Note: the PDK is modified. The flow below ran on IHP SG13G2 with a modified .lib file, in which the cells' delays, pin capacitances and power were randomly rescaled. The results are therefore not those of the original IHP SG13G2. The other PDK files (.lef, .gds, wire RC) are unchanged.

### config.mk
export PLATFORM = ihp-sg13g2
export DESIGN_NAME = abh
export DESIGN_NICKNAME = d
export VERILOG_FILES = /design/src/rtl/abh_pkg.sv /design/src/rtl/abh_fix.sv /design/src/rtl/abh.sv
export SDC_FILE = /design/constraint.sdc
export NUM_CORES = 1
export LEC_CHECK = 0
export BUFFER_PORTS_ARGS = -buffer_cell sg13g2_buf_2
export CAP_MARGIN = 20
export CORE_MARGIN = 25
export CORE_UTILIZATION = 45
export CTS_CLUSTER_DIAMETER = 150
export DETAILED_ROUTE_END_ITERATION = 8
export LIB_FILES = /design/modified/sg13g2_stdcell_typ_1p20V_25C.lib
export PLACE_DENSITY = 0.68
export SLEW_MARGIN = 20
export SYNTH_ARGS = -nofsm -noshare
export SYNTH_HDL_FRONTEND = slang
export SYNTH_SLANG_ARGS = --single-unit
### constraint.sdc
create_clock -name clk -period 2.25 [get_ports clk]
set_input_delay 0.1125 -clock clk [delete_from_list [all_inputs] [get_ports clk]]
set_output_delay 0.1125 -clock clk [all_outputs]
set_load 0.05 [all_outputs]
### src/rtl/abh_pkg.sv
// Shared encodings for the address-bus-high stage: base/offset selects and fixup FSM states.
package abh_pkg;

  localparam logic [1:0] BASE_ZERO = 2'b00;
  localparam logic [1:0] BASE_PCH  = 2'b01;
  localparam logic [1:0] BASE_AHH  = 2'b10;
  localparam logic [1:0] BASE_DB   = 2'b11;

  localparam logic [1:0] OFS_NONE   = 2'b00;
  localparam logic [1:0] OFS_CI     = 2'b01;
  localparam logic [1:0] OFS_BRANCH = 2'b10;
  localparam logic [1:0] OFS_STACK  = 2'b11;

  typedef enum logic [0:0] {
    ST_IDLE = 1'b0,
    ST_FIX  = 1'b1
  } abh_state_e;

  // A deferred carry only needs a fixup cycle when the low byte actually carried.
  function automatic logic fix_request(input logic defer, input logic [1:0] ofs, input logic ci);
    return defer && (ofs == OFS_CI) && ci;
  endfunction

endpackage

### src/rtl/abh_fix.sv
// Page-cross fixup sequencer: one rdy-qualified FIX cycle that forces ADH to ABH+1.
module abh_fix
  import abh_pkg::*;
(
  input  logic       clk,
  input  logic       rst_n,
  input  logic       rdy_i,
  input  logic       defer_i,
  input  logic [1:0] ofs_i,
  input  logic       ci_i,
  input  logic [7:0] abh_i,
  input  logic [7:0] adh_norm_i,
  output logic       fix_o,
  output logic [7:0] adh_o
);

  abh_state_e state_q, state_d;

  always_comb begin
    state_d = state_q;
    case (state_q)
      ST_IDLE: if (rdy_i && fix_request(defer_i, ofs_i, ci_i)) state_d = ST_FIX;
      // Requests seen while fixing are dropped, so FIX never runs back to back.
      ST_FIX:  if (rdy_i) state_d = ST_IDLE;
      default: state_d = ST_IDLE;
    endcase
  end

  always_ff @(posedge clk) begin
    if (!rst_n) state_q <= ST_IDLE;
    else        state_q <= state_d;
  end

  assign fix_o = (state_q == ST_FIX);
  assign adh_o = fix_o ? (abh_i + 8'd1) : adh_norm_i;

endmodule

### src/rtl/abh.sv
// Address Bus High stage: base mux and high-byte adder feeding ADH, plus PCH/AHH/ABH registers.
module abh
  import abh_pkg::*;
#(
  parameter logic [7:0] STACK_PAGE = 8'h01,
  parameter logic [7:0] RESET_PCH  = 8'h00
) (
  input  logic       clk,
  input  logic       rst_n,
  input  logic       rdy,
  input  logic       CI,
  input  logic       pcl_co,
  input  logic [7:0] DB,
  input  logic [3:0] op,
  input  logic       bsign,
  input  logic       defer,
  input  logic       ld_ahh,
  input  logic       ld_pc,
  output logic       fix,
  output logic [7:0] PCH,
  output logic [7:0] ADH
);

  logic [7:0] pch_q, pch_d;
  logic [7:0] ahh_q, ahh_d;
  logic [7:0] abh_q, abh_d;
  logic [7:0] base;
  logic [7:0] adh_norm;
  logic [1:0] base_sel;
  logic [1:0] ofs_sel;

  assign base_sel = op[3:2];
  assign ofs_sel  = op[1:0];

  always_comb begin
    base = 8'h00;
    case (base_sel)
      BASE_ZERO: base = 8'h00;
      BASE_PCH:  base = pch_q;
      BASE_AHH:  base = ahh_q;
      BASE_DB:   base = DB;
      default:   base = 8'h00;
    endcase
  end

  // Branch adds the sign-extended offset sign: forward +CI, backward -1+CI.
  always_comb begin
    adh_norm = base;
    case (ofs_sel)
      OFS_NONE:   adh_norm = base;
      OFS_CI:     adh_norm = base + {7'b0, CI & ~defer};
      OFS_BRANCH: adh_norm = abh_q + {8{bsign}} + {7'b0, CI};
      OFS_STACK:  adh_norm = STACK_PAGE;
      default:    adh_norm = base;
    endcase
  end

  abh_fix u_fix (
    .clk        (clk),
    .rst_n      (rst_n),
    .rdy_i      (rdy),
    .defer_i    (defer),
    .ofs_i      (ofs_sel),
    .ci_i       (CI),
    .abh_i      (abh_q),
    .adh_norm_i (adh_norm),
    .fix_o      (fix),
    .adh_o      (ADH)
  );

  always_comb begin
    abh_d = abh_q;
    ahh_d = ahh_q;
    pch_d = pch_q;
    if (rdy) begin
      abh_d = ADH;
      if (ld_ahh) ahh_d = DB;
      // PCH takes the pre-edge ABH, mirroring PCL loading from ABL.
      if (ld_pc)  pch_d = abh_q + {7'b0, pcl_co};
    end
  end

  always_ff @(posedge clk) begin
    if (!rst_n) begin
      abh_q <= 8'h00;
      ahh_q <= 8'h00;
      pch_q <= RESET_PCH;
    end else begin
      abh_q <= abh_d;
      ahh_q <= ahh_d;
      pch_q <= pch_d;
    end
  end

  assign PCH = pch_q;

endmodule

### ihp-sg13g2_excerpts/config.mk
# From ihp-sg13g2/config.mk (excerpt)
# The design's config.mk overrides what is set with ?=.
export DONT_USE_CELLS += \
sg13g2_lgcp_1 \
sg13g2_sighold \
sg13g2_slgcp_1 \
sg13g2_dfrbp_2
export CORE_MARGIN ?= 17.5
export PLACE_DENSITY ?= 0.65
export MIN_ROUTING_LAYER    ?= Metal2
export MAX_ROUTING_LAYER    ?= Metal5
### ihp-sg13g2_excerpts/tech.lef
# From ihp-sg13g2/lef/sg13g2_tech.lef (excerpt)
LAYER Metal1
  TYPE ROUTING ;
  DIRECTION HORIZONTAL ;
  PITCH 0.42 ;
  WIDTH 0.16 ;
END Metal1
LAYER Metal2
  TYPE ROUTING ;
  DIRECTION VERTICAL ;
  PITCH 0.48 ;
  WIDTH 0.20 ;
END Metal2
LAYER Metal3
  TYPE ROUTING ;
  DIRECTION HORIZONTAL ;
  PITCH 0.42 ;
  WIDTH 0.20 ;
END Metal3
LAYER Metal4
  TYPE ROUTING ;
  DIRECTION VERTICAL ;
  PITCH 0.48 ;
  WIDTH 0.20 ;
END Metal4
LAYER Metal5
  TYPE ROUTING ;
  DIRECTION HORIZONTAL ;
  PITCH 0.42 ;
  WIDTH 0.20 ;
END Metal5
# From ihp-sg13g2/lef/sg13g2_stdcell.lef (excerpt)
SITE CoreSite
  CLASS CORE ;
  SIZE 0.48 BY 3.78 ;
END CoreSite
### ihp-sg13g2_excerpts/setRC.tcl
# From ihp-sg13g2/setRC.tcl (excerpt)
# kohm/um and pF/um, for estimates until the routed wires are extracted.
set_layer_rc -layer Metal2 -resistance 2.53519E-03 -capacitance 1.69121E-04
set_layer_rc -layer Metal3 -resistance 1.54329E-03 -capacitance 1.82832E-04
set_layer_rc -layer Metal4 -resistance 6.31424E-04 -capacitance 1.66454E-04
set_layer_rc -layer Metal5 -resistance 6.84051E-04 -capacitance 8.57431E-05
set_wire_rc -signal -resistance 2.07259E-03 -capacitance 1.73072E-04
set_wire_rc -clock -resistance 2.48603E-03 -capacitance 1.44812E-04
### ihp-sg13g2_excerpts/modified/cells.lib
/* Modified .lib (not the original IHP SG13G2 values) */
/* An excerpt, not the whole library; the values are the modified ones that the flow read. Cells:
   for some kinds of gate, the type with the most instances after synthesis (run 1). Some cells of
   the worst setup path after layout (run 1) are included. Some of that path's arcs have their delay
   table, with only the index points near the path's slews and loads. Where several tables fit an
   arc's edges, the slowest sets its delay; tables that set no delay on this path are left out.
   Further tables are examples, with their first few index points only. Other cells, attributes and
   tables are omitted. */
/* /design/modified/sg13g2_stdcell_typ_1p20V_25C.lib (modified) */
library (sg13g2_stdcell_typ_1p20V_25C) {
  delay_model : table_lookup;
  capacitive_load_unit (1,pf);
  leakage_power_unit : "1pW";
  time_unit : "1ns";
  voltage_unit : "1V";
  nom_voltage : 1.2;
  power_lut_template (POWER_7x7ds1) {
    variable_1 : input_transition_time;
    variable_2 : total_output_net_capacitance;
  }
  lu_table_template (TIMING_DELAY_7x7ds1) {
    variable_1 : input_net_transition;
    variable_2 : total_output_net_capacitance;
  }
  power_lut_template (passive_POWER_7x1ds1) {
    variable_1 : input_transition_time;
  }
  cell (sg13g2_a21oi_1) {
    area : 9.072;
    cell_leakage_power : 51.5147;
    pin (Y) {
      direction : "output";
      function : "!((A1*A2)+B1)";
    }
    pin (A1) {
      direction : "input";
      capacitance : 0.00388796;
    }
    pin (A2) {
      direction : "input";
      capacitance : 0.00393384;
    }
    pin (B1) {
      direction : "input";
      capacitance : 0.00371299;
    }
  }
  cell (sg13g2_a221oi_1) {
    area : 14.5152;
    pin (Y) {
      direction : "output";
      function : "!((A1*A2)+(B1*B2)+C1)";
      timing () {
        related_pin : "A2";
        timing_sense : negative_unate;
        timing_type : combinational;
        when : "(A1 * B1 * !B2 * !C1)";
        cell_rise (TIMING_DELAY_7x7ds1) {
          index_1 ("0.0966, 0.174, 0.3294");
          index_2 ("0.001, 0.0234");
          values ( \
            "0.206954, 0.486226", \
            "0.235535, 0.518779", \
            "0.278316, 0.577599" \
          );
        }
      }
    }
    pin (A1) {
      direction : "input";
      capacitance : 0.00382685;
    }
    pin (A2) {
      direction : "input";
      capacitance : 0.00387319;
    }
    pin (B1) {
      direction : "input";
      capacitance : 0.00377264;
    }
    pin (B2) {
      direction : "input";
      capacitance : 0.00389656;
    }
    pin (C1) {
      direction : "input";
      capacitance : 0.00368411;
    }
  }
  cell (sg13g2_and2_1) {
    area : 9.072;
    cell_leakage_power : 108.712;
    pin (X) {
      direction : "output";
      function : "(A*B)";
      internal_power () {
        related_pin : "B";
        rise_power (POWER_7x7ds1) {
          index_1 ("0.0186, 0.0966, 0.174");
          index_2 ("0.001, 0.0234");
          values ( \
            "0.0105686, 0.0111129", \
            "0.0102351, 0.0107224", \
            "0.0101744, 0.0105806" \
          );
        }
      }
    }
    pin (A) {
      direction : "input";
      capacitance : 0.00345788;
    }
    pin (B) {
      direction : "input";
      capacitance : 0.00344912;
    }
  }
  cell (sg13g2_and4_1) {
    area : 14.5152;
    pin (X) {
      direction : "output";
      function : "(A*B*C*D)";
      timing () {
        related_pin : "B";
        timing_sense : positive_unate;
        timing_type : combinational;
        cell_rise (TIMING_DELAY_7x7ds1) {
          index_1 ("0.0966, 0.174");
          index_2 ("0.001, 0.0234");
          values ( \
            "0.254415, 0.389683", \
            "0.292507, 0.430142" \
          );
        }
      }
    }
    pin (A) {
      direction : "input";
      capacitance : 0.00322289;
    }
    pin (B) {
      direction : "input";
      capacitance : 0.00339427;
    }
    pin (C) {
      direction : "input";
      capacitance : 0.00338802;
    }
    pin (D) {
      direction : "input";
      capacitance : 0.00339884;
    }
  }
  cell (sg13g2_buf_1) {
    area : 7.2576;
    cell_leakage_power : 58.468;
    pin (X) {
      direction : "output";
      function : "A";
    }
    pin (A) {
      direction : "input";
      capacitance : 0.00332718;
    }
  }
  cell (sg13g2_buf_4) {
    area : 14.5152;
    pin (X) {
      direction : "output";
      function : "A";
      timing () {
        related_pin : "A";
        timing_sense : positive_unate;
        timing_type : combinational;
        cell_fall (TIMING_DELAY_7x7ds1) {
          index_1 ("0.0186, 0.0966, 0.174");
          index_2 ("0.001, 0.0936");
          values ( \
            "0.0749335, 0.151975", \
            "0.119814, 0.198066", \
            "0.14943, 0.230185" \
          );
        }
      }
    }
    pin (A) {
      direction : "input";
      capacitance : 0.00544216;
    }
  }
  cell (sg13g2_dfrbpq_1) {
    area : 48.9888;
    cell_leakage_power : 367.572;
    pin (Q) {
      direction : "output";
      function : "IQ";
    }
    pin (CLK) {
      direction : "input";
      capacitance : 0.00293586;
      internal_power () {
        rise_power (passive_POWER_7x1ds1) {
          index_1 ("0.0186, 0.0966");
          values ( \
            "0.0130352, 0.0125794" \
          );
        }
      }
    }
    pin (D) {
      direction : "input";
      capacitance : 0.0015048;
    }
    pin (RESET_B) {
      direction : "input";
      capacitance : 0.00539186;
    }
    ff (IQ,IQN) {
      clear : "RESET_B'";
      clocked_on : "CLK";
      next_state : "D";
    }
  }
  cell (sg13g2_dfrbpq_2) {
    area : 50.8032;
    pin (Q) {
      direction : "output";
      function : "IQ";
      timing () {
        related_pin : "CLK";
        timing_sense : non_unate;
        timing_type : rising_edge;
        cell_rise (TIMING_DELAY_7x7ds1) {
          index_1 ("0.0186, 0.0966, 0.174");
          index_2 ("0.001, 0.0468");
          values ( \
            "0.27634, 0.394754", \
            "0.338296, 0.456695", \
            "0.38068, 0.499052" \
          );
        }
      }
    }
    pin (CLK) {
      direction : "input";
      capacitance : 0.0029458;
    }
    pin (D) {
      direction : "input";
      capacitance : 0.00150868;
    }
    pin (RESET_B) {
      direction : "input";
      capacitance : 0.00543856;
    }
    ff (IQ,IQN) {
      clear : "RESET_B'";
      clocked_on : "CLK";
      next_state : "D";
    }
  }
  cell (sg13g2_inv_1) {
    area : 5.4432;
    cell_leakage_power : 37.1719;
    pin (Y) {
      direction : "output";
      function : "!(A)";
    }
    pin (A) {
      direction : "input";
      capacitance : 0.00321154;
    }
  }
  cell (sg13g2_inv_2) {
    area : 7.2576;
    pin (Y) {
      direction : "output";
      function : "!(A)";
      timing () {
        related_pin : "A";
        timing_sense : negative_unate;
        timing_type : combinational;
        cell_fall (TIMING_DELAY_7x7ds1) {
          index_1 ("0.174, 0.3294, 0.6408");
          index_2 ("0.001, 0.0468");
          values ( \
            "0.0726061, 0.255511", \
            "0.0911464, 0.34117", \
            "0.116266, 0.467758" \
          );
        }
      }
    }
    pin (A) {
      direction : "input";
      capacitance : 0.00635587;
    }
  }
  cell (sg13g2_mux2_1) {
    area : 18.144;
    cell_leakage_power : 172.437;
    pin (X) {
      direction : "output";
      function : "(!S*A0)+(S*A1)";
      timing () {
        related_pin : "A0";
        timing_sense : positive_unate;
        timing_type : combinational;
        cell_rise (TIMING_DELAY_7x7ds1) {
          index_1 ("0.0186, 0.0966, 0.174");
          index_2 ("0.001, 0.0234, 0.039");
          values ( \
            "0.0894269, 0.169364, 0.21961", \
            "0.129626, 0.209939, 0.260294", \
            "0.156981, 0.238305, 0.288822" \
          );
        }
      }
      internal_power () {
        related_pin : "S";
        rise_power (POWER_7x7ds1) {
          index_1 ("0.0186, 0.0966, 0.174");
          index_2 ("0.001, 0.0234");
          values ( \
            "0.0115275, 0.0120109", \
            "0.0114115, 0.0118703", \
            "0.0113719, 0.0117408" \
          );
        }
      }
    }
    pin (A0) {
      direction : "input";
      capacitance : 0.00422644;
    }
    pin (A1) {
      direction : "input";
      capacitance : 0.00438461;
    }
    pin (S) {
      direction : "input";
      capacitance : 0.00767647;
    }
  }
  cell (sg13g2_nand2_1) {
    area : 7.2576;
    cell_leakage_power : 51.9972;
    pin (Y) {
      direction : "output";
      function : "!(A*B)";
    }
    pin (A) {
      direction : "input";
      capacitance : 0.00401144;
    }
    pin (B) {
      direction : "input";
      capacitance : 0.00413959;
    }
  }
  cell (sg13g2_nand4_1) {
    area : 10.8864;
    pin (Y) {
      direction : "output";
      function : "!(A*B*C*D)";
      timing () {
        related_pin : "A";
        timing_sense : negative_unate;
        timing_type : combinational;
        cell_fall (TIMING_DELAY_7x7ds1) {
          index_1 ("0.0186, 0.0966");
          index_2 ("0.001, 0.0234, 0.039");
          values ( \
            "0.062285, 0.257469, 0.390999", \
            "0.0907793, 0.293756, 0.427787" \
          );
        }
      }
    }
    pin (A) {
      direction : "input";
      capacitance : 0.00399073;
    }
    pin (B) {
      direction : "input";
      capacitance : 0.00418437;
    }
    pin (C) {
      direction : "input";
      capacitance : 0.00421041;
    }
    pin (D) {
      direction : "input";
      capacitance : 0.00416908;
    }
  }
  cell (sg13g2_nor2_1) {
    area : 7.2576;
    cell_leakage_power : 42.291;
    pin (Y) {
      direction : "output";
      function : "!(A+B)";
      timing () {
        related_pin : "A";
        timing_sense : negative_unate;
        timing_type : combinational;
        cell_rise (TIMING_DELAY_7x7ds1) {
          index_1 ("0.0186, 0.0966, 0.174");
          index_2 ("0.001, 0.0234");
          values ( \
            "0.0637608, 0.262834", \
            "0.0997281, 0.310141", \
            "0.119271, 0.351418" \
          );
        }
      }
    }
    pin (A) {
      direction : "input";
      capacitance : 0.00456102;
    }
    pin (B) {
      direction : "input";
      capacitance : 0.00437859;
    }
  }
  cell (sg13g2_o21ai_1) {
    area : 9.072;
    cell_leakage_power : 70.9184;
    pin (Y) {
      direction : "output";
      function : "!((A1+A2)*B1)";
      timing () {
        related_pin : "A1";
        timing_sense : negative_unate;
        timing_type : combinational;
        cell_rise (TIMING_DELAY_7x7ds1) {
          index_1 ("0.0186, 0.0966, 0.174");
          index_2 ("0.001, 0.0234");
          values ( \
            "0.110957, 0.371221", \
            "0.158278, 0.425013", \
            "0.189047, 0.47105" \
          );
        }
      }
    }
    pin (A1) {
      direction : "input";
      capacitance : 0.00337155;
    }
    pin (A2) {
      direction : "input";
      capacitance : 0.0033406;
    }
    pin (B1) {
      direction : "input";
      capacitance : 0.00320963;
    }
  }
  cell (sg13g2_or2_1) {
    area : 9.072;
    cell_leakage_power : 85.0223;
    pin (X) {
      direction : "output";
      function : "(A+B)";
      timing () {
        related_pin : "A";
        timing_sense : positive_unate;
        timing_type : combinational;
        cell_rise (TIMING_DELAY_7x7ds1) {
          index_1 ("0.0186, 0.0966, 0.174");
          index_2 ("0.001, 0.0234");
          values ( \
            "0.0518574, 0.112554", \
            "0.086048, 0.147226", \
            "0.108097, 0.170075" \
          );
        }
      }
    }
    pin (A) {
      direction : "input";
      capacitance : 0.00350563;
    }
    pin (B) {
      direction : "input";
      capacitance : 0.00326191;
    }
  }
  cell (sg13g2_tiehi) {
    area : 7.2576;
    cell_leakage_power : 38.3236;
    pin (L_HI) {
      direction : "output";
      function : "1";
    }
  }
  cell (sg13g2_xnor2_1) {
    area : 14.5152;
    cell_leakage_power : 181.133;
    pin (Y) {
      direction : "output";
      function : "!(A^B)";
      timing () {
        related_pin : "A";
        timing_sense : non_unate;
        timing_type : combinational;
        cell_rise (TIMING_DELAY_7x7ds1) {
          index_1 ("0.0186, 0.0966, 0.174");
          index_2 ("0.001, 0.0234, 0.039");
          values ( \
            "0.0941053, 0.322498, 0.47808", \
            "0.141752, 0.378149, 0.534361", \
            "0.171352, 0.426215, 0.583776" \
          );
        }
      }
    }
    pin (A) {
      direction : "input";
      capacitance : 0.00742076;
    }
    pin (B) {
      direction : "input";
      capacitance : 0.00671657;
    }
  }
}
Results with the modified .lib:
[Use of the excerpt's cells after synthesis (run 1)]
Instances and area
  nand2_1: count 27, area 196.0 µm²
  dfrbpq_1: count 25, area 1224.7 µm²
  and2_1: count 22, area 199.6 µm²
  o21ai_1: count 20, area 181.4 µm²
  a21oi_1: count 16, area 145.2 µm²
  inv_1: count 15, area 81.6 µm²
  mux2_1: count 12, area 217.7 µm²
  nor2_1: count 11, area 79.8 µm²
  xnor2_1: count 10, area 145.2 µm²
  buf_1: count 10, area 72.6 µm²
  a221oi_1: count 6, area 87.1 µm²
  nand4_1: count 6, area 65.3 µm²
  or2_1: count 6, area 54.4 µm²
  and4_1: count 3, area 43.5 µm²
  tiehi: count 1, area 7.3 µm²
  other types (18): count 82, area 1035.5 µm²
  total: count 272, area 3836.9 µm²

[Slew, load and delay along the final worst setup path (run 1)]
With extracted wires. A load is pins plus wire; the timer also models wire resistance, so a delay can differ from the table's value at that load.
Launch
  kind: reg2out
  clock arrival at the launching flip-flop: 0.2519 ns
Arcs
  dfrbpq_2: pins CLK->Q, edges rise->rise, input wire delay 0.0000 ns, input slew 0.0618 ns, load 0.0237 pF, arc delay 0.3690 ns, output arrival 0.6208 ns
  and4_1: pins B->X, edges rise->rise, input wire delay 0.0006 ns, input slew 0.0986 ns, load 0.0172 pF, arc delay 0.3528 ns, output arrival 0.9742 ns
  buf_4: pins A->X, edges rise->rise, input wire delay 0.0004 ns, input slew 0.1499 ns, load 0.0166 pF, arc delay 0.1753 ns, output arrival 1.1499 ns
  buf_1: pins A->X, edges rise->rise, input wire delay 0.0002 ns, input slew 0.0467 ns, load 0.0132 pF, arc delay 0.1169 ns, output arrival 1.2670 ns
  nand4_1: pins A->Y, edges rise->fall, input wire delay 0.0001 ns, input slew 0.0745 ns, load 0.0101 pF, arc delay 0.1644 ns, output arrival 1.4315 ns
  nand3_1: pins B->Y, edges fall->rise, input wire delay 0.0001 ns, input slew 0.1630 ns, load 0.0050 pF, arc delay 0.0950 ns, output arrival 1.5266 ns
  nand3_1: pins C->Y, edges rise->fall, input wire delay 0.0000 ns, input slew 0.0750 ns, load 0.0054 pF, arc delay 0.1122 ns, output arrival 1.6389 ns
  a221oi_1: pins A2->Y, edges fall->rise, input wire delay 0.0000 ns, input slew 0.0972 ns, load 0.0147 pF, arc delay 0.3779 ns, output arrival 2.0168 ns
  inv_2: pins A->Y, edges rise->fall, input wire delay 0.0002 ns, input slew 0.3363 ns, load 0.0060 pF, arc delay 0.1192 ns, output arrival 2.1363 ns
  buf_4: pins A->X, edges fall->fall, input wire delay 0.0000 ns, input slew 0.0955 ns, load 0.0570 pF, arc delay 0.1657 ns, output arrival 2.3020 ns
At the end point
  data arrival time: 2.3031 ns
  required time: 2.1375 ns
  slack: -0.1656 ns

Results with the modified .lib:
==> run summary, run 1 <==
Status: finished, violations left
Failing checks: setup timing
Fin worst setup slack: -0.166 ns
Metal4 wire len: 408 um
Tap Cells: 0
Critical path arrival: 2.30 ns
Row count: 24
Global-route wire length before repair: 14300 um
Initial antenna violation count: 0
Post-Layout Inst Area: 0.00494 mm2
Metal3 WL: 3720 um
Cell family with most CP delay: simple AND/OR/NAND/NOR gates
Routed WL: 9260 um
Final Hold Fails: 0
Total track usage: 6.30%
HPWL Detailed: 7570 um
Max stage delay on crit path: 0.38 ns
Part of the cycle the worst path needs: 107%
Final Setup Violations: 9
Max-cap violations: 0
Number of global-route vias before repair: 2238
Mapped cell area: 0.00384 mm2
Die Footprint: 0.0203 mm2
Die Y: 142 um
VDD IR max: 0.00468 V
Register Area: 0.00124 mm2
CTS root buf: buf_4
Wire per inst: 23.6 um
Vias per inst: 5.82
Initial Utilization: 46.1%
Critical path origin: abh_q[1]
Total power: 0.00119 W
Crit path capture: ADH[7]
CTS tree: done
Worst Tran Pin Value: 0.464 ns
Synthesis-to-finish area growth: 28.8%
Multi-input gate area: 0.00243 mm2
Unique masters post-synth: 33
1st-iter DRT viols: 158
Post-DP Area: 0.00455 mm2
GP Congestion: 0.483
Achievable clock frequency: 0.414 GHz
H-tree Lvls: 2
Most common cell after layout, fill and taps aside: buf_1
Crit path depth: 9
Clock slew seen by the registers of the worst setup and hold paths: 0.06 ns
Core area: 0.00832 mm2
Final nets: 413
Sequential fraction of the synthesis area: 31.9%
Maximum fanout along the worst path: 4
DRT antenna net count: 0
GRT overflow: 0
Diode count: 0
Pin count of the biggest net entering global routing: 9
Slowest cell on crit path: a221oi_1
Worst setup EP type: primary output
Clock skew: 0.00300 ns
Min Tclk post-route: 2.42 ns
Post-synthesis cell count: 272
Crit path kind: reg -> out
HP Class: in -> reg
R2R Path End: abh_q[7]
Vias: 2289
PwrDens: 241 mW/mm2
RSZ-0062 raised after global routing: true
Avg Cell Area, Syn: 14.1 um2
Worst R2R Start: abh_q[1]
Clock Tree Buf Depth: 2
Leakage: 151 nW
Cells along the critical path: and4_1, buf_4, buf_1, nand4_1, nand3_1, nand3_1, a221oi_1, inv_2, buf_4
Hold path start: rst_n
Final Max Tran Viols: 0
Metal2 WL: 5130 um
WP data required: 2.14 ns
Max-fanout violation count: 0
Ratio of cells with drive above 1 in the final layout: 21.6%
# hold bufs at CTS: 0
Most frequent cells in the layout: buf_1, buf_2, nand2_1, tiehi, and2_1
CTS buffer count: 5
Rel. slew slack: 81.5%
CTS Sinks: 25
Worst skew pair latency: 0.25 ns
Top layer in use: Metal4
Floorplan die width: 142 um
Buf+Inv Stages, Crit Path: 4
Filler Cells Inserted: 485
R2R depth: 10
DRC errors left: 0
Synth Register Bits: 25
Synth warn: 1
DRT Pass-1 Iters: 4
R2R setup slack: -0.08 ns
I/O pin cnt: 38
Worst Setup Start Kind: flop
Port Buf Inserts: 37
[synth_stat cells, drive strengths merged]
cell    number  area, um2
and4         3       43.5
dfrbpq      25       1220
a22oi       15        163
a21o         5       63.5
nor3         6       54.4
nand3b       1       12.7
and2        22        200
nor2        11       79.8
xnor2       10        145
nor2b        5       49.0
or4          2       29.0
nor4         6       98.0
nand2b       4       36.3
a221oi       6       87.1
mux2        19        357
or3          5       65.3
buf         14        145
xor2         7        102
a21oi       16        145
nand4        6       65.3
nand3       11       99.8
nand2       27        196
or2          6       54.4
and3         4       50.8
inv         15       81.6
tiehi        1       7.26
o21ai       20        181
[stage by stage]
stage	util, %	hold slack (ns)	worst slack (ns)	instances	TNS (ns)
floorplan	-	0.269	-0.315	296	-0.323
global placement	54.8	0.432	0.0286	364	0
detailed placement	54.8	0.432	0.0316	364	0
CTS	58.0	0.145	-0.118	387	-0.409
global route	59.4	0.150	-0.314	393	-2.14
finish	59.4	0.152	-0.166	393	-0.705
[routing by layer]
layer	vias up	global-route usage (%)
Metal1	1204	-
Metal2	1012	17.1
Metal3	73	9.07
Metal4	0	0
Metal5	-	0
[final cells by class]
| type | instances | area share, % |
|---|---|---|
| tie cells | 25 | 3.67 |
| clock inverters | 3 | 0.330 |
| flip-flops and latches | 25 | 25.0 |
| repair buffers | 103 | 18.6 |
| inverters | 15 | 1.76 |
| clock buffers | 5 | 1.47 |
| multi-input cells | 217 | 49.2 |
[registers in the layout, summed over array words and instances (netlist names)]
| register | flops |
|---|---|
| PCH | 8 |
| u_fix.fix_o | 1 |
| ahh_q | 8 |
| abh_q | 8 |
[worst register-to-register path, delay by kind of cell (launching register included)]
| family | cells | stage delay, ns |
|---|---|---|
| compound gates | 2 | 0.47 |
| simple gates | 4 | 0.72 |
| flops | 1 | 0.37 |
| buf+inv | 4 | 0.57 |
[worst min-delay path by stage]
stage          endpoint  slack (ns)  cells after the start
2_1_floorplan  abh_q[3]        0.27                      2
3_3_place_gp   abh_q[4]        0.43                      3
3_5_place_dp   abh_q[4]        0.43                      3
4_1_cts        abh_q[4]        0.15                      3
5_1_grt        abh_q[4]        0.15                      3
6_report       abh_q[4]        0.15                      3
[repair_timing]
action	CTS	global route
gates resized for setup	16	13
setup endpoints to repair	6	12
setup buffers	15	7
pin swaps	13	11
[report_power, final]
group	internal (W)	switching (W)	total, W
Combinational	0.000100	0.000155	0.000255
Clock	0.0000754	0.000116	0.000191
Sequential	0.000734	0.0000122	0.000746
[logic make-up after synthesis]
logic type | share of synthesized area, %
and+or+nand+nor | 29.6
buffers and inverters | 5.91
AOI/OAI and AO/OA | 16.7
muxes | 9.32
DFF | 31.9
other | 0.189
xor gates and xnor gates | 6.43
Note: power is estimated with default switching activity, not from simulation.
==> run 2: changes to the inputs <==
--- a/config.mk
+++ b/config.mk
@@ -9,9 +9,8 @@
 export CAP_MARGIN = 20
 export CORE_MARGIN = 25
-export CORE_UTILIZATION = 45
+export CORE_UTILIZATION = 41
 export CTS_CLUSTER_DIAMETER = 150
 export DETAILED_ROUTE_END_ITERATION = 8
 export LIB_FILES = /design/modified/sg13g2_stdcell_typ_1p20V_25C.lib
-export PLACE_DENSITY = 0.68
 export SLEW_MARGIN = 20
 export SYNTH_ARGS = -nofsm -noshare
==> constraint.sdc (replaced) <==
create_clock -name clk -period 2.25 [get_ports clk]
set_input_delay 0.1125 -clock clk [delete_from_list [all_inputs] [get_ports clk]]
set_output_delay 0.1125 -clock clk [all_outputs]
set_load 0.01 [all_outputs]
Results with the modified .lib:
==> run summary, run 2 (synthesis gave the netlist of run 1 again) <==
Status: finished, violations left
Failing checks: setup timing
Row count: 25 (+4.2%)
Final nets: 397 (-3.9%)
Worst skew pair latency: 0.26 ns (about the same)
Most common cell after layout, fill and taps aside: buf_2
Internal power: 0.000900 W (-1.1%)
Core area: 0.00907 mm2 (+9.1%)
Ratio of cells with drive above 1 in the final layout: 20.2% (-1.5 points)
Part of the cycle the worst path needs: 101% (-6.5 points)
Die Y: 147 um (+3.1%)
WP data required: 2.14 ns (about the same)
I/O pin cnt: 38 (unchanged)
Metal4 wire len: 297 um (-27%)
Reg power frac: 64.8% (+2.2 points)
Rel. slew slack: 81.8% (+0.32 points)
CTS tree: done
Global-route wire length before repair: 13900 um (-2.8%)
DRT Pass-1 Iters: 4 (unchanged)
Final Setup Violations: 3 (-6)
DRT antenna net count: 0 (unchanged)
Total track usage: 5.63% (-0.67 points)
Metal3 WL: 3630 um (-2.6%)
Dpl ws: 0.0503 ns (+0.0186 ns)
Worst Tran Pin Value: 0.456 ns (-0.00792 ns)
Leakage: 186 nW (+23%)
Hold path start: rst_n
Metal2 WL: 4900 um (-4.4%)
Worst Setup Start Kind: flop
Worst setup EP type: primary output
Maximum fanout along the worst path: 5 (+1)
GP Congestion: 0.479 (-0.89%)
Vias: 2219 (-3.1%)
Hold path depth: 3 (unchanged)
Worst R2R Start: abh_q[0]
Number of global-route vias before repair: 2224 (-0.63%)
Max-fanout violation count: 0 (unchanged)
Initial Utilization: 42.3% (-3.8 points)
R2R Path End: PCH[7]
Clock Tree Buf Depth: 2 (unchanged)
Fin Setup TNS: -0.0206 ns (+0.684 ns)
Top layer in use: Metal5
CTS buffer count: 5 (unchanged)
Fin worst setup slack: -0.0191 ns (+0.146 ns)
Pin count of the biggest net entering global routing: 9 (unchanged)
WHS Endpoint: abh_q[4]
Die Footprint: 0.0215 mm2 (+6.3%)
Routed WL: 8860 um (-4.4%)
HP Class: in -> reg
Synthesis-to-finish area growth: 23.5%
GRT overflow: 0 (unchanged)
Final Hold Fails: 0 (unchanged)
Tap Cells: 0 (unchanged)
Clock slew seen by the registers of the worst setup and hold paths: 0.07 ns (about the same)
CTS Sinks: 25 (unchanged)
R2R setup slack: 0.10 ns (+0.18 ns)
1st-iter DRT viols: 146 (-7.6%)
HPWL Detailed: 7220 um (-4.6%)
Port Buf Inserts: 37 (unchanged)
Sw Pwr: 0.000250 W (-12%)
Floorplan die width: 147 um (+3.1%)
Initial antenna violation count: 0 (unchanged)
PwrDens: 243 mW/mm2 (+0.63%)
Most frequent cells in the layout: buf_2, buf_1, nand2_1, tiehi, and2_1
Sw frac: 21.7% (-2.0 points)
Min Tclk post-route: 2.27 ns (-0.146 ns)
Final Max Tran Viols: 0 (unchanged)
Wire per inst: 23.5 um (-0.34%)
VDD IR max: 0.00266 V (-43%)
Max-cap violations: 0 (unchanged)
Diode count: 0 (unchanged)
DRC errors left: 0 (unchanged)
Vias per inst: 5.89 (+1.1%)
Critical path arrival: 2.16 ns (-0.14 ns)
Comb pwr share: 18.7% (-2.7 points)
Clock power share: 16.5% (+0.5 points)
Achievable clock frequency: 0.441 GHz (+6.5%)
H-tree Lvls: 2 (unchanged)
# hold bufs at CTS: 0 (unchanged)
Clock skew: 0.00930 ns (+0.00630 ns)
Core Util, Final: 52.2% (-7.2 points)
Crit path kind: reg -> out
RSZ-0062 raised after global routing: true
R2R depth: 7 (-3)
Hold slack: 0.141 ns (-0.0113 ns)
CTS root buf: buf_4
run 2: cell count changes in the layout (fill, tap and decap cells not counted), sizes merged:
cell  previous run  this run
buf            108        92
run 2: worst max-delay path: stages (launching register included):
cell and delay [ns]:
dfrbpq_1 0.33, mux2_2 0.15, a22oi_1 0.16, buf_1 0.14, buf_2 0.11, or4_1 0.26, nor4_2 0.35, nor4_2 0.14
a21oi_1 0.14, buf_2 0.14
run 2: per-stage QoR:
step | power [W] | cell area (um2) | std cells
after detailed placement | 0.000964 | 4490 | 358
after global placement | 0.000963 | 4490 | 358
after floorplan | 0.000897 | 4010 | 296
after global routing | 0.00120 | 4740 | 377
after CTS | 0.00115 | 4640 | 371
final | 0.00115 | 4740 | 377
run 2: worst max path at each step:
stage / from / to / slack, ns / depth (start not counted)
6_report: ahh_q[0] / ADH[4] / -0.02 / 9
5_1_grt: ahh_q[0] / ADH[3] / -0.17 / 7
4_1_cts: ahh_q[0] / ADH[3] / -0.01 / 7
3_5_place_dp: op[2] / abh_q[4] / 0.05 / 8
3_3_place_gp: op[2] / abh_q[4] / 0.12 / 8
2_1_floorplan: abh_q[3] / PCH[6] / 0.06 / 9
run 2: timing repair:
action	in CTS	in global routing
resized for setup	7	12
pin swaps	9	11
setup buffers	5	8
setup endpoints to repair	6	7
run 2: layout make-up:
cell class                 count  area [um2]
timing repair buffer          87         729
tie                           25         181
clock buffer                   5        72.6
inverter                      15        81.6
clock inverter                 3        16.3
sequential                    25        1230
fill                         574        4330
multi-input combinational    217        2420
run 2: metal layers:
metal | vias to the layer above | track usage, %
Metal1 | 1165 | -
Metal2 | 997 | 14.8
Metal3 | 55 | 8.42
Metal4 | 2 | 0
Metal5 | - | 0
run 2: power by group through the flow:
| stage | registers (W) | logic, W | clock network [W] |
|---|---|---|---|
| 2_1_floorplan | 0.000756 | 0.000141 | 0 |
| 3_3_place_gp | 0.000756 | 0.000207 | 0 |
| 3_5_place_dp | 0.000757 | 0.000208 | 0 |
| 4_1_cts | 0.000744 | 0.000211 | 0.000198 |
| 5_1_grt | 0.000745 | 0.000238 | 0.000212 |
| 6_report | 0.000745 | 0.000216 | 0.000189 |
==> run 3: changes to the inputs <==
Settings changed: ABC_AREA set to 1.
Results with the modified .lib:
==> run summary, run 3 <==
Crit path kind: reg -> out
Most common cell after layout, fill and taps aside: nand2_1
Mapped cell area: 0.00383 mm2 (about the same)
CTS Sinks: 25 (unchanged)
Maximum fanout along the worst path: 5 (unchanged)
1st-iter DRT viols: 127 (-13%)
Max-fanout violation count: 0 (unchanged)
Final Max Tran Viols: 0 (unchanged)
Fin worst setup slack: -0.0391 ns (-0.0200 ns)
WHS Endpoint: ahh_q[2]
RSZ-0062 raised after global routing: true
DRC errors left: 0 (unchanged)
Total track usage: 5.21% (-0.41 points)
Unique masters post-synth: 29 (-12%)
GP Congestion: 0.506 (+5.6%)
DRT antenna net count: 0 (unchanged)
Rel. slew slack: 86.8% (+5.0 points)
PwrDens: 254 mW/mm2 (+4.5%)
Leakage: 185 nW (-0.42%)
Vias per inst: 5.18 (-12%)
WP data required: 2.14 ns (about the same)
Die Y: 147 um (about the same)
DRT Pass-1 Iters: 4 (unchanged)
Critical path arrival: 2.18 ns (+0.02 ns)
HP Class: in -> reg
Vias: 2253 (+1.5%)
Core area: 0.00907 mm2 (unchanged)
Initial Utilization: 42.3% (about the same)
Clock Tree Buf Depth: 2 (unchanged)
Port Buf Inserts: 37 (unchanged)
Synthesis-to-finish area growth: 24.0%
Global-route wire length before repair: 13000 um (-7.0%)
Pin count of the biggest net entering global routing: 9 (unchanged)
Row count: 25 (unchanged)
Routed WL: 8240 um (-7.0%)
Achievable clock frequency: 0.437 GHz (-0.87%)
Synth Register Bits: 25 (unchanged)
Number of global-route vias before repair: 2252 (+1.3%)
R2R Path End: abh_q[5]
Filler Cells Inserted: 579 (+0.87%)
# hold bufs at CTS: 0 (unchanged)
R2R setup slack: -0.02 ns (-0.12 ns)
Prevailing post-synth register cell: dfrbpq_1
Metal4 wire len: 428 um (+44%)
Floorplan die width: 147 um (about the same)
Max stage delay on crit path: 0.39 ns (+0.04 ns)
Slowest cell on crit path: dfrbpq_2
Clock slew seen by the registers of the worst setup and hold paths: 0.06 ns (about the same)
Part of the cycle the worst path needs: 102% (+0.89 points)
Placed Cells: 406 (+13%)
Count leader, synth: nand2_1
Tap Cells: 0 (unchanged)
Post-synthesis cell count: 324 (+19%)
Status: finished, violations left
Critical Path Most Common Cell: nand2_2
Metal2 WL: 4450 um (-9.3%)
Worst skew pair latency: 0.26 ns (about the same)
Worst Tran Pin Value: 0.332 ns (-0.125 ns)
Final Non-Filler Cells: 435 (+15%)
CTS root buf: buf_4
Synth warn: 1 (unchanged)
Dpl ws: 0.0111 ns (-0.0392 ns)
Worst setup EP type: primary output
Hold path depth: 3 (unchanged)
Final Setup Violations: 3 (unchanged)
Die Footprint: 0.0215 mm2 (about the same)
CTS tree: done
Final Hold Fails: 0 (unchanged)
Most frequent cells in the layout: nand2_1, inv_1, buf_1, nand3_1, buf_2
Ratio of cells with drive above 1 in the final layout: 23.2% (+3.1 points)
Avg Cell Area, Syn: 11.8 um2 (-16%)
I/O pin cnt: 38 (unchanged)
Metal3 WL: 3360 um (-7.4%)
Clock skew: 0.00526 ns (-0.00404 ns)
Worst Setup Start Kind: flop
Max-cap violations: 0 (unchanged)
H-tree Lvls: 2 (unchanged)
GRT overflow: 0 (unchanged)
Commonest cells in the netlist: nand2_1, inv_1, nand3_1
Sequential fraction of the synthesis area: 31.9% (about the same)
Diode count: 0 (unchanged)
Cells along the critical path: or2_2, nand3_1, nand2_2, nand2_2, nand3_1, nand4_1, buf_2, nand2_2, nand2_2, nand3_1, nand2_1, nand2_1, inv_2, a21oi_2, inv_2, buf_2
R2R depth: 19 (+12)
CTS buffer count: 5 (unchanged)
Wire per inst: 18.9 um (-19%)
Hold slack: 0.200 ns (+0.0587 ns)
Synth top area share: 31.9% (about the same)
Failing checks: setup timing
Min Tclk post-route: 2.29 ns (+0.0200 ns)
VDD IR max: 0.00513 V (+93%)
HPWL Detailed: 6730 um (-6.7%)
Hold path start: DB[2]
Worst R2R Start: abh_q[0]
Top post-synthesis cells by area: dfrbpq_1, nand2_1, nand3_1, o21ai_1, inv_1
Area leader, netlist: dfrbpq_1
Initial antenna violation count: 0 (unchanged)
Final nets: 455 (+15%)
-- run 3: cell count changes after synthesis, moves of 6 or more --
cell      delta
buf_1        -6
nand2_1     +36
mux2_2       -7
mux2_1      -12
and2_1      -22
nand2_2      +8
a22oi_1     -15
inv_2       +10
a21o_1       +9
o21ai_1     +14
inv_1       +37
nand3_1     +33
nand2b_1     +6
-- run 3: critical path, delay by kind of cell (launching register included) --
kind / cells / cell delay, ns
compound gates: 1 / 0.13
buf+inv: 4 / 0.41
flops: 1 / 0.39
simple gates: 11 / 0.98
-- run 3: logic make-up (layout without fill, tap and decap cells) --
family                 Yosys count  after routing  synth area share (%)
flip-flops                      25             25                  31.9
AO/OA/AOI/OAI                   63             63                  16.8
AND/OR/NAND/NOR                154            154                  34.7
XOR/XNOR                        11             11                  4.16
other                            1             25                 0.189
buffers and inverters           70            157                  12.2
-- run 3: power by group --
group	switching (W)	total (W)	internal (W)
sequential	0.0000183	0.000764	0.000746
clock	0.000117	0.000193	0.0000754
combinational	0.000157	0.000248	0.0000914
-- run 3: metal layers --
layer	up-vias	track usage, %	part of all wire (%)
Metal3	67	7.85	41
Metal1	1254	-	-
Metal2	932	13.7	54
Metal5	-	0	0
Metal4	0	0	5.2
-- run 3: repair_timing --
action | 4_1_cts | 5_1_grt
pin swaps | 11 | 8
setup buffers | 19 | 5
gates resized for setup | 10 | 14
setup endpoints to repair | 6 | 14
-- run 3: area by class of cell --
cell class / instances / area, um2 / share of cell area (%)
clock buffers: 5 / 72.6 / 1.53
flip-flops and latches: 25 / 1240 / 26.0
inverters: 64 / 396 / 8.32
clock inverters: 3 / 16.3 / 0.343
repair buffers: 85 / 689 / 14.5
multi-input cells: 228 / 2160 / 45.5
tie cells: 25 / 181 / 3.82
-- run 3: through the flow --
step	total power [W]	cell area (um2)	TNS [ns]	util, %
final	0.00121	4760	-0.0713	52.4
after global routing	0.00127	4760	-1.04	52.4
after CTS	0.00121	4700	-0.106	51.8
after detailed placement	0.00101	4450	0	49.1
after global placement	0.00100	4450	0	49.1
after floorplan	0.000928	4010	0	-
-- run 3: how the worst max path moves through the flow --
stage              from        to  slack, ns  cells past startpoint
6_report       abh_q[0]    ADH[5]      -0.04                     16
5_1_grt        abh_q[0]    ADH[5]      -0.25                     16
4_1_cts        abh_q[0]    ADH[5]      -0.03                     15
3_5_place_dp   abh_q[1]  abh_q[5]       0.01                     14
3_3_place_gp   abh_q[1]  abh_q[5]       0.04                     14
2_1_floorplan  abh_q[0]  abh_q[7]       0.11                     14
